===== config.mk =====
export PLATFORM = asap7
export DESIGN_NAME = vec_accumulator
export DESIGN_NICKNAME = d
export VERILOG_FILES = /design/src/rtl/vec_accumulator.sv
export SDC_FILE = /design/constraint.sdc
export NUM_CORES = 1
export LEC_CHECK = 0
export BUFFER_PORTS_ARGS = -buffer_cell BUFx2_ASAP7_75t_R
export CORE_UTILIZATION = 55
export CORNER = BC
export CTS_CLUSTER_DIAMETER = 25
export DETAILED_ROUTE_END_ITERATION = 8
export PLACE_DENSITY = 0.8
export SLEW_MARGIN = 0
export SYNTH_ARGS = -nofsm -noshare
export SYNTH_HDL_FRONTEND = slang
export SYNTH_SLANG_ARGS = --single-unit

===== constraint.sdc =====
# times in ps, capacitances in fF
create_clock -name clk -period 620 [get_ports clk]
set_input_delay 62 -clock clk [delete_from_list [all_inputs] [get_ports clk]]
set_output_delay 62 -clock clk [all_outputs]
set_load 2 [all_outputs]

===== src/rtl/vec_accumulator.sv =====
// -----------------------------------------------------------------------------
// vec_accumulator
//
// Streaming signed reduction stage. It takes signed samples over a valid/ready
// handshake, sums exactly VEC_LEN of them into a WIDTH_ACC-bit accumulator,
// arithmetically shifts the total right by SHIFT and emits one narrowed result
// per vector. The result is held until the consumer takes it. No samples are
// accepted while a result is pending.
//
// Optional feature (compile-time macro VEC_ACC_SAT_EN):
//   defined   : result clamped to the signed WIDTH_OUT range, out_sat flags it
//   undefined : result wraps (low WIDTH_OUT bits), out_sat tied to 0
//
// Parameter constraints: VEC_LEN >= 2, WIDTH_ACC >= WIDTH_IN + clog2(VEC_LEN).
//
// Ports:
//   clk        in   rising-edge clock
//   rst_n      in   asynchronous active-low reset
//   clear      in   synchronous abort: drops partial sum and pending result
//   in_valid   in   sample valid
//   in_ready   out  block can accept a sample (decode of state only)
//   in_data    in   [WIDTH_IN]  signed sample
//   out_valid  out  result valid
//   out_ready  in   consumer accepts result
//   out_data   out  [WIDTH_OUT] signed requantized result
//   out_sat    out  result was clamped
// -----------------------------------------------------------------------------
module vec_accumulator #(
  parameter int WIDTH_IN  = 8,
  parameter int VEC_LEN   = 16,
  parameter int WIDTH_ACC = 20,
  parameter int SHIFT     = 0,
  parameter int WIDTH_OUT = 8
) (
  input  logic                 clk,
  input  logic                 rst_n,
  input  logic                 clear,
  input  logic                 in_valid,
  output logic                 in_ready,
  input  logic [WIDTH_IN-1:0]  in_data,
  output logic                 out_valid,
  input  logic                 out_ready,
  output logic [WIDTH_OUT-1:0] out_data,
  output logic                 out_sat
);

  localparam int CNT_W = (VEC_LEN > 1) ? $clog2(VEC_LEN) : 1;
  // Common width for narrowing so the clamp compare works whether the output
  // is narrower or wider than the accumulator.
  localparam int RW    = (WIDTH_ACC > WIDTH_OUT) ? WIDTH_ACC : WIDTH_OUT;
  localparam logic [CNT_W-1:0] CNT_LAST = CNT_W'(VEC_LEN - 1);

  typedef enum logic {ACCUM = 1'b0, HOLD = 1'b1} state_t;

  state_t                        state_q, state_d;
  logic signed [WIDTH_ACC-1:0]   acc_q, acc_d;
  logic        [CNT_W-1:0]       cnt_q, cnt_d;
  logic        [WIDTH_OUT-1:0]   out_data_q, out_data_d;
  logic                          out_sat_q, out_sat_d;

  logic                          accept;
  logic                          last;
  logic signed [WIDTH_ACC-1:0]   in_ext;
  logic signed [WIDTH_ACC-1:0]   sum;
  logic signed [WIDTH_ACC-1:0]   res;
  logic signed [RW-1:0]          res_ext;
  logic        [WIDTH_OUT-1:0]   q_data;
  logic                          q_sat;

  // ---------------------------------------------------------------------------
  // Datapath
  // ---------------------------------------------------------------------------
  assign accept  = in_valid && in_ready;
  assign last    = accept && (cnt_q == CNT_LAST);
  assign in_ext  = WIDTH_ACC'($signed(in_data));
  assign sum     = acc_q + in_ext;
  assign res     = sum >>> SHIFT;          // floor toward -inf
  assign res_ext = RW'(res);

`ifdef VEC_ACC_SAT_EN
  localparam logic signed [RW-1:0] OUT_MAX =
    {{(RW-WIDTH_OUT+1){1'b0}}, {(WIDTH_OUT-1){1'b1}}};
  localparam logic signed [RW-1:0] OUT_MIN = ~OUT_MAX;

  always_comb begin
    q_data = res_ext[WIDTH_OUT-1:0];
    q_sat  = 1'b0;
    if (res_ext > OUT_MAX) begin
      q_data = OUT_MAX[WIDTH_OUT-1:0];
      q_sat  = 1'b1;
    end else if (res_ext < OUT_MIN) begin
      q_data = OUT_MIN[WIDTH_OUT-1:0];
      q_sat  = 1'b1;
    end
  end
`else
  // Wrap-around: the bits above WIDTH_OUT are simply discarded.
  logic unused_res_hi;
  assign unused_res_hi = ^res_ext;
  assign q_data = res_ext[WIDTH_OUT-1:0];
  assign q_sat  = 1'b0;
`endif

  always_comb begin
    acc_d      = acc_q;
    cnt_d      = cnt_q;
    out_data_d = out_data_q;
    out_sat_d  = out_sat_q;
    if (clear) begin
      // Abort wins over everything, including a same-cycle sample.
      acc_d = '0;
      cnt_d = '0;
    end else if (last) begin
      acc_d      = '0;
      cnt_d      = '0;
      out_data_d = q_data;
      out_sat_d  = q_sat;
    end else if (accept) begin
      acc_d = sum;
      cnt_d = cnt_q + CNT_W'(1);
    end
  end

  always_ff @(posedge clk or negedge rst_n) begin
    if (!rst_n) begin
      acc_q      <= '0;
      cnt_q      <= '0;
      out_data_q <= '0;
      out_sat_q  <= 1'b0;
    end else begin
      acc_q      <= acc_d;
      cnt_q      <= cnt_d;
      out_data_q <= out_data_d;
      out_sat_q  <= out_sat_d;
    end
  end

  // ---------------------------------------------------------------------------
  // Control FSM
  // ---------------------------------------------------------------------------
  always_ff @(posedge clk or negedge rst_n) begin
    if (!rst_n) state_q <= ACCUM;
    else        state_q <= state_d;
  end

  always_comb begin
    state_d = state_q;
    if (clear) begin
      state_d = ACCUM;
    end else begin
      case (state_q)
        ACCUM:   if (last)      state_d = HOLD;
        HOLD:    if (out_ready) state_d = ACCUM;
        default:                state_d = ACCUM;
      endcase
    end
  end

  // Handshake flags decode the registered state only, so there is no
  // combinational path from out_ready to in_ready.
  always_comb begin
    in_ready  = 1'b0;
    out_valid = 1'b0;
    case (state_q)
      ACCUM:   in_ready  = 1'b1;
      HOLD:    out_valid = 1'b1;
      default: in_ready  = 1'b0;
    endcase
  end

  assign out_data = out_data_q;
  assign out_sat  = out_sat_q;

endmodule


; ---- After elaboration in Yosys (flattened, before gate mapping)
; Cells that the tools add are included.
[totals]
register_bits = 33
input_bits = 13
output_inout_bits = 11
word_cells = 25
[classes]
n_addsub = 2
n_eq_ne = 1
n_mux = 12
bitwise_logic = 2
reduce_logical = 4
[op_table]
columns = op, count
row1 = $mux W20, 3
row2 = $add A20 B8 Y20, 1
row3 = $mux W4, 3
row4 = $mux W1, 5
row5 = $add A4 B1 Y4 const B, 1
row6 = $eq A4 B4 Y1 const B, 1
row7 = $reduce_bool A3 Y1, 1
row8 = $logic_and A1 B1 Y1, 2
row9 = $not A1 Y1, 2
row10 = $pmux W1 S2, 1
row11 = $reduce_and A2 Y1, 1

; ---- Longest topological paths before layout
; Gate-level depths: netlist (run 1).
[logic_depth]
word_depth = 6
ltp_mapped = 9
mapped_depth_nobuf = 9

; ---- Worst setup path after synthesis (run 1)
; Ideal clock, no wire load.
[synth_path]
path_kind = in2reg
startpoint = input port in_data[0]
endpoint = register out_data_q[6], in the netlist out_data[6]
setup_time_ps = 14.8
t_arrival_ps = 194.2
required_time_ps = 605.2
setup_slack_ps = 411.0
cell_stages = 8
n_path_buf = 0
cell_sequence = AND2x2 FAx1 INVx1 MAJx2 AO221x1 NAND2x1 OR3x1 AND3x2
[synth_via]
elab_chain_cells = 1
[synth_lines]
columns = item, line
row1 = start: declaration, 40  ; input logic [WIDTH_IN-1:0] in_data,
row2 = $add A20 B8 Y20, 76  ; assign sum = acc_q + in_ext;
row3 = end signal: assignment, 133  ; out_data_q <= out_data_d;
row4 = end: declaration, 58  ; logic [WIDTH_OUT-1:0] out_data_q, out_data_d;
; Every way passes these cells.
; A chain may end at the register's enable or synchronous reset.

; ---- Worst setup path in the final report (run 1)
[layout_path]
startpoint = register acc_q[0]
endpoint = register out_data_q[6], in the netlist out_data[6]
[layout_via]
elab_chain_cells = 1
[layout_lines]
columns = item, line
row1 = start: declaration, 56  ; logic signed [WIDTH_ACC-1:0] acc_q, acc_d;
row2 = start signal: assignment, 126  ; acc_q <= '0;
row3 = start signal: assignment, 131  ; acc_q <= acc_d;
row4 = $add A20 B8 Y20, 76
; Every way passes these cells.

==> run summary, run 1 <==
Post-Synthesis Cells: 160
fin nets: 215
Area Overhead vs Synth: 15.8%
number of library cell types mapped by synthesis: 33
Final Non-Filler Cells: 244
GRT overflow: 0
Final Cycle Share: 35.7%
f_max: 4520 MHz
Fin. Hold Viols: 0
Worst Path Max Fanout: 4
maxcap violations: 0
GRT Util Overall: 6.74%
most frequent cells after synthesis: INVx1 (27), DFFASRHQNx1 (21), NAND2x1 (18), AND3x1 (12), OR3x1 (11)
post-route cell area: 24.4 um2
Remaining DRCs: 0
dpl ws: 386 ps
Chip Width: 8.19 um
CTS tree: built
H-tree depth: 1
vias in the first global route: 1441
Reg clk slew, reported paths: 26 ps
critical setup path kind: reg -> reg
worst hold slack: 32.9 ps
CP startpoint kind: flop
r2r endpoint: out_data[6]
Setup Skew: 2.64 ps
first-pass GRT wire length: 586 um
CP required: 642 ps
DRT iter0 DRCs: 5
FF-to-FF path depth: 9
Cell Pwr Density: 5170 nW/um2
Relative slew margins: 78.3%
FF-to-FF Start: acc_q[0]
Synth top area share: 37.8%
Placer Congestion: 0.493
ys async rst share: 100%
Core Box Area: 36.6 um2
# fillers: 210
DR vias: 1466
R2R setup slack: 399 ps
post-layout min period: 221 ps
setup slack after layout: 399 ps
largest net degree at the start of global routing: 22
footprint of the multi-input gates: 11.1 um2
FF+latch count, synth: 21
vias per cell: 6.01
DIE HEIGHT: 8.19 um
full die area: 67.1 um2
Sequential Area: 7.96 um2
Worst-Margin Slew: 69.5 ps
Cell Area, Synth: 21.1 um2
most common cell in the netlist: INVx1
setup violators final: 0
most used cell, CP: INVx1
DP Cell Count: 240
Syn. warnings: 1
sequential-to-total area share from yosys stat: 37.8%
Detail Route Antenna Nets: 0
Lkg Pwr: 13.6 nW
share of post-route cells with drive strength above 1: 30.0%
# IOs: 24
Design Power: 126 uW
largest cells by area after synthesis: DFFASRHQNx1 (38%), NAND2x1 (7.5%), XNOR2x2 (6.9%)
crit-path max cell delay: 54 ps
slowest cell on the critical path: DFFASRHQNx1
Hold WC Path Type: in -> async
placed instance area: 24.1 um2
post-synthesis cell type with the largest combined area: DFFASRHQNx1
Top FF cell, synth: DFFASRHQNx1
WP data arrival: 244 ps
Slew Limit Fails: 0
CTS Buffer Depth: 2
worst ir drop on vdd: 1.34 mV
# hold bufs at CTS: 0
Gates resized, CTS repair: 0
worst skew pair latency: 34 ps
status: finished clean
I/O Buffers: 22
setup bufs post-CTS: 0
WL per Instance: 1.43 um
CTS root buffer: BUFx2
final core area utilization: 66.7%
Initial Util: 57.6%
Row Count: 22
# diodes: 0
RSZ-0062 raised after global routing: no
cell chain of the critical path: INVx1, AND2x2, FAx1, INVx1, MAJx2, AO221x1, NAND2x1, OR3x1, AND3x2
syn avg cell area: 0.132 um2
hpwl dp: 277 um
crit end category: flop
clk sink count: 21
routed wire length: 350 um
setup TNS: 0 ps
DRT Pass-1 Iters: 2
CTS Buf Count: 3
[worst max-delay path: cells and delay by family, from the launching register on]
family / cells / cell delay (ps)
adders and majority gates: 2 / 44
buffers and inverters: 2 / 22
and+or+nand+nor: 4 / 64
AOI/OAI and AO/OA: 1 / 25
DFF: 1 / 54
[kinds of logic (layout without fill, tap and decap cells)]
kind of cell / after synthesis / in the layout / share of synthesized area (%)
flops: 21 / 21 / 37.8
buf+inv: 33 / 53 / 9.00
simple gates: 62 / 62 / 26.8
other cells: 2 / 22 / 0.415
compound gates: 24 / 24 / 12.7
xor+xnor: 13 / 13 / 9.90
fa+ha+maj: 5 / 5 / 3.46
[placed cells by master, fill, tap and decap left out, types with 5 or more instances in the layout]
cell type	instances
AND3x1	12
AO21x1	7
BUFx2	26
DFFASRHQNx1	21
INVx1	27
NAND2x1	18
NOR2x1	7
OA21x2	5
OR3x1	11
TIEHIx1	21
XNOR2x2	9
[state kept, by name, summed over array words and instances (netlist names)]
name	flops
acc_q	8
out_data	8
cnt_q	4
state_q	1
[worst max path at each step]
| stage | start | end | slack [ps] |
|---|---|---|---|
| floorplan | in_data[0] | out_data[6] | 411 |
| global placement | in_data[0] | out_data[6] | 390 |
| detailed placement | in_data[0] | out_data[6] | 386 |
| CTS | acc_q[0] | out_data[6] | 400 |
| global route | acc_q[0] | out_data[6] | 392 |
| finish | acc_q[0] | out_data[6] | 399 |
[area by class of cell]
cell class | instances | share of cell area (%)
Tie cell | 22 | 3.94
Multi-Input combinational cell | 104 | 45.6
Timing Repair Buffer | 22 | 6.57
Sequential cell | 21 | 32.6
Tap cell | 44 | 5.26
Inverter | 27 | 4.84
Clock buffer | 4 | 1.19
[routing by layer]
metal | part of all wire [%] | global-route usage [%] | vias up | wire [um]
M7 | 0 | 0 | - | 0
M6 | 0 | 0 | 0 | 0
M5 | 3.4 | 2.38 | 0 | 12
M4 | 10 | 2.03 | 13 | 36
M3 | 49 | 14.3 | 81 | 170
M2 | 38 | 14.3 | 796 | 132
M1 | - | - | 576 | -
[power by group]
part | switching (mW) | total, mW | leakage (nW) | internal (mW)
registers | 0.00603 | 0.0483 | 2.35 | 0.0422
logic | 0.0257 | 0.0541 | 11.1 | 0.0284
clock network | 0.0152 | 0.0239 | 0.174 | 0.00865
Note: power is estimated with default switching activity, not from simulation.
==> run 2: changes to the inputs <==
Settings changed: CORE_UTILIZATION 55 to 52, PLACE_DENSITY 0.8 to 0.79.
Clock period 620 ps to 180 ps, I/O delays scaled along.
==> run 2 against run 1 <==
Net effect:
- the flow now finishes with violations (negative setup slack)
- non-clock buffer count rose by 38
- clock-buffer cell count stayed put
- routed wire length grew 15%
- critical path depth unchanged
- cell count grew 16%
- total power increased to 4.2 times the previous value
- largest cell class unchanged
==> run summary, run 2 (same netlist as run 1, synthesis figures left out) <==
H-tree depth: 1 (unchanged)
cell internal pwr: 348 uW (was 79.3 uW)
full die area: 70.0 um2 (was 67.1 um2)
Row Count: 23 (was 22)
Lkg Pwr: 19.0 nW (was 13.6 nW)
placed instance area: 26.8 um2 (was 24.1 um2)
Remaining DRCs: 0 (unchanged)
Setup Skew: 2.65 ps (was 2.64 ps)
largest net degree at the start of global routing: 19 (was 22)
first-pass GRT wire length: 651 um (was 586 um)
Seq pwr share: 29.7% (was 38.2%)
worst ir drop on vdd: 5.88 mV (was 1.34 mV)
Relative slew margins: 81.0% (was 78.3%)
post-layout min period: 206 ps (was 221 ps)
# diodes: 0 (unchanged)
worst hold slack: 9.18 ps (was 32.9 ps)
worst skew pair latency: 35 ps (was 34 ps)
clk sink count: 21 (unchanged)
Fin. Hold Viols: 0 (unchanged)
Chip Width: 8.37 um (was 8.19 um)
Reg clk slew, reported paths: 27 ps (was 26 ps)
launch point of the worst path: acc_q[0] (unchanged)
I/O Buffers: 22 (unchanged)
CTS root buffer: BUFx2 (unchanged)
# IOs: 24 (unchanged)
r2r endpoint: out_data[6] (unchanged)
Detail Route Antenna Nets: 0 (unchanged)
CP required: 203 ps (was 642 ps)
WP data arrival: 228 ps (was 244 ps)
status: finished with violations (was finished clean)
Initial Util: 53.7% (was 57.6%)
setup TNS: -110 ps (was 0 ps)
DP Cell Count: 269 (was 240)
GRT Util Overall: 7.37% (was 6.74%)
Worst-Margin Slew: 60.9 ps (was 69.5 ps)
Core Box Area: 39.2 um2 (was 36.6 um2)
Worst Path Max Fanout: 2 (was 4)
Comb power frac: 48.4% (was 42.9%)
final core area utilization: 72.9% (was 66.7%)
Final Cycle Share: 114% (was 35.7%)
dpl ws: -26.1 ps (was 386 ps)
R2R setup slack: -26 ps (was 399 ps)
switching portion of total power: 34.0% (was 37.2%)
setup violators final: 10 (was 0)
most frequent cells in the layout: BUFx2 (31), BUFx3 (29), INVx1 (25), DFFASRHQNx1 (21), TIEHIx1 (21) (was INVx1 (27), BUFx2 (26), DFFASRHQNx1 (21), TIEHIx1 (21), NAND2x1 (18))
CTS tree: built (unchanged)
post-route cell area: 28.6 um2 (was 24.4 um2)
f_max: 4860 MHz (was 4520 MHz)
maxcap violations: 0 (unchanged)
Area Overhead vs Synth: 35.7% (was 15.8%)
RSZ-0062 raised after global routing: yes (was no)
DR vias: 1617 (was 1466)
Hold WC Path Type: in -> async (unchanged)
GRT overflow: 0 (unchanged)
crit end category: flop (unchanged)
Final Non-Filler Cells: 284 (was 244)
share of post-route cells with drive strength above 1: 44.5% (was 30.0%)
critical setup path kind: reg -> reg (unchanged)
CTS Buffer Depth: 2 (unchanged)
most common cell after layout, fill and taps aside: BUFx2 (was INVx1)
Design Power: 528 uW (was 126 uW)
Clk pwr share: 21.9% (was 18.9%)
DRT Pass-1 Iters: 2 (unchanged)
FF-to-FF path depth: 9 (unchanged)
DRT iter0 DRCs: 3 (was 5)
CP startpoint kind: flop (unchanged)
Cell Pwr Density: 18500 nW/um2 (was 5170 nW/um2)
vias in the first global route: 1603 (was 1441)
CTS Buf Count: 3 (unchanged)
Net Switching: 179 uW (was 46.9 uW)
routed wire length: 401 um (was 350 um)
vias per cell: 5.69 (was 6.01)
hpwl dp: 315 um (was 277 um)
WL per Instance: 1.41 um (was 1.43 um)
Placer Congestion: 0.501 (was 0.493)
DIE HEIGHT: 8.37 um (was 8.19 um)
violated checks: negative setup slack
setup slack after layout: -25.7 ps (was 399 ps)
fin nets: 253 (was 215)
FF-to-FF Start: acc_q[0] (unchanged)
Slew Limit Fails: 0 (unchanged)
[run 2: changes by cell type in the layout (fill, tap and decap cells not counted), moves of 2 or more]
cell | before | now
BUFx3 | 0 | 29
BUFx2 | 26 | 31
NAND2x1 | 18 | 14
NAND2x2 | 1 | 5
BUFx6f | 0 | 2
INVx1 | 27 | 25
INVx2 | 0 | 2
[run 2: worst max-delay path by stage]
stage	depth (start not counted)	slack, ps	end
6_report	9	-26	out_data[6]
4_1_cts	9	-26	out_data[6]
5_1_grt	9	-31	out_data[6]
2_1_floorplan	9	-25	out_data[6]
3_5_place_dp	9	-26	out_data[6]
3_3_place_gp	9	-21	out_data[6]
[run 2: worst max-delay path, cell delays in order, from the launching register on]
cell and delay [ps]:
DFFASRHQNx1 47, INVx1 11, AND2x2 18, FAx1 16, INVx1 12, MAJx2 20, AO221x1 22, AND2x2 16
OR3x1 12, AND3x2 20
[run 2: power groups by stage]
stage | sequential, mW | combinational, mW | clock [mW]
after detailed placement | 0.160 | 0.235 | 0
after global placement | 0.160 | 0.230 | 0
final | 0.157 | 0.255 | 0.116
after global routing | 0.157 | 0.265 | 0.122
after CTS | 0.156 | 0.248 | 0.118
after floorplan | 0.169 | 0.164 | 0
[run 2: final cells by class]
class                   instances  area, um2
clock buffers                   4      0.452
fillers                       194       10.6
inverters                      27       1.21
multi-input cells             104       11.5
flip-flops and latches         21       7.96
well taps                      46       1.34
tie cells                      22      0.962
repair buffers                 60       5.13
[run 2: repair_timing]
item,CTS,global route
gates resized for setup,2,7
gates cloned,0,1
setup buffers,3,2
endpoints found under the setup margin,10,13
endpoints found under the hold margin,22,0
hold buffers,5,0
pin swaps,11,7
[run 2: per-layer routing]
| layer | up-vias | global-route usage (%) | wire length [um] |
|---|---|---|---|
| M7 | - | 0 | 0 |
| M6 | 0 | 0 | 0 |
| M5 | 0 | 2.03 | 10 |
| M4 | 11 | 2.12 | 40 |
| M3 | 88 | 17.0 | 219 |
| M2 | 866 | 14.6 | 131 |
| M1 | 652 | - | - |
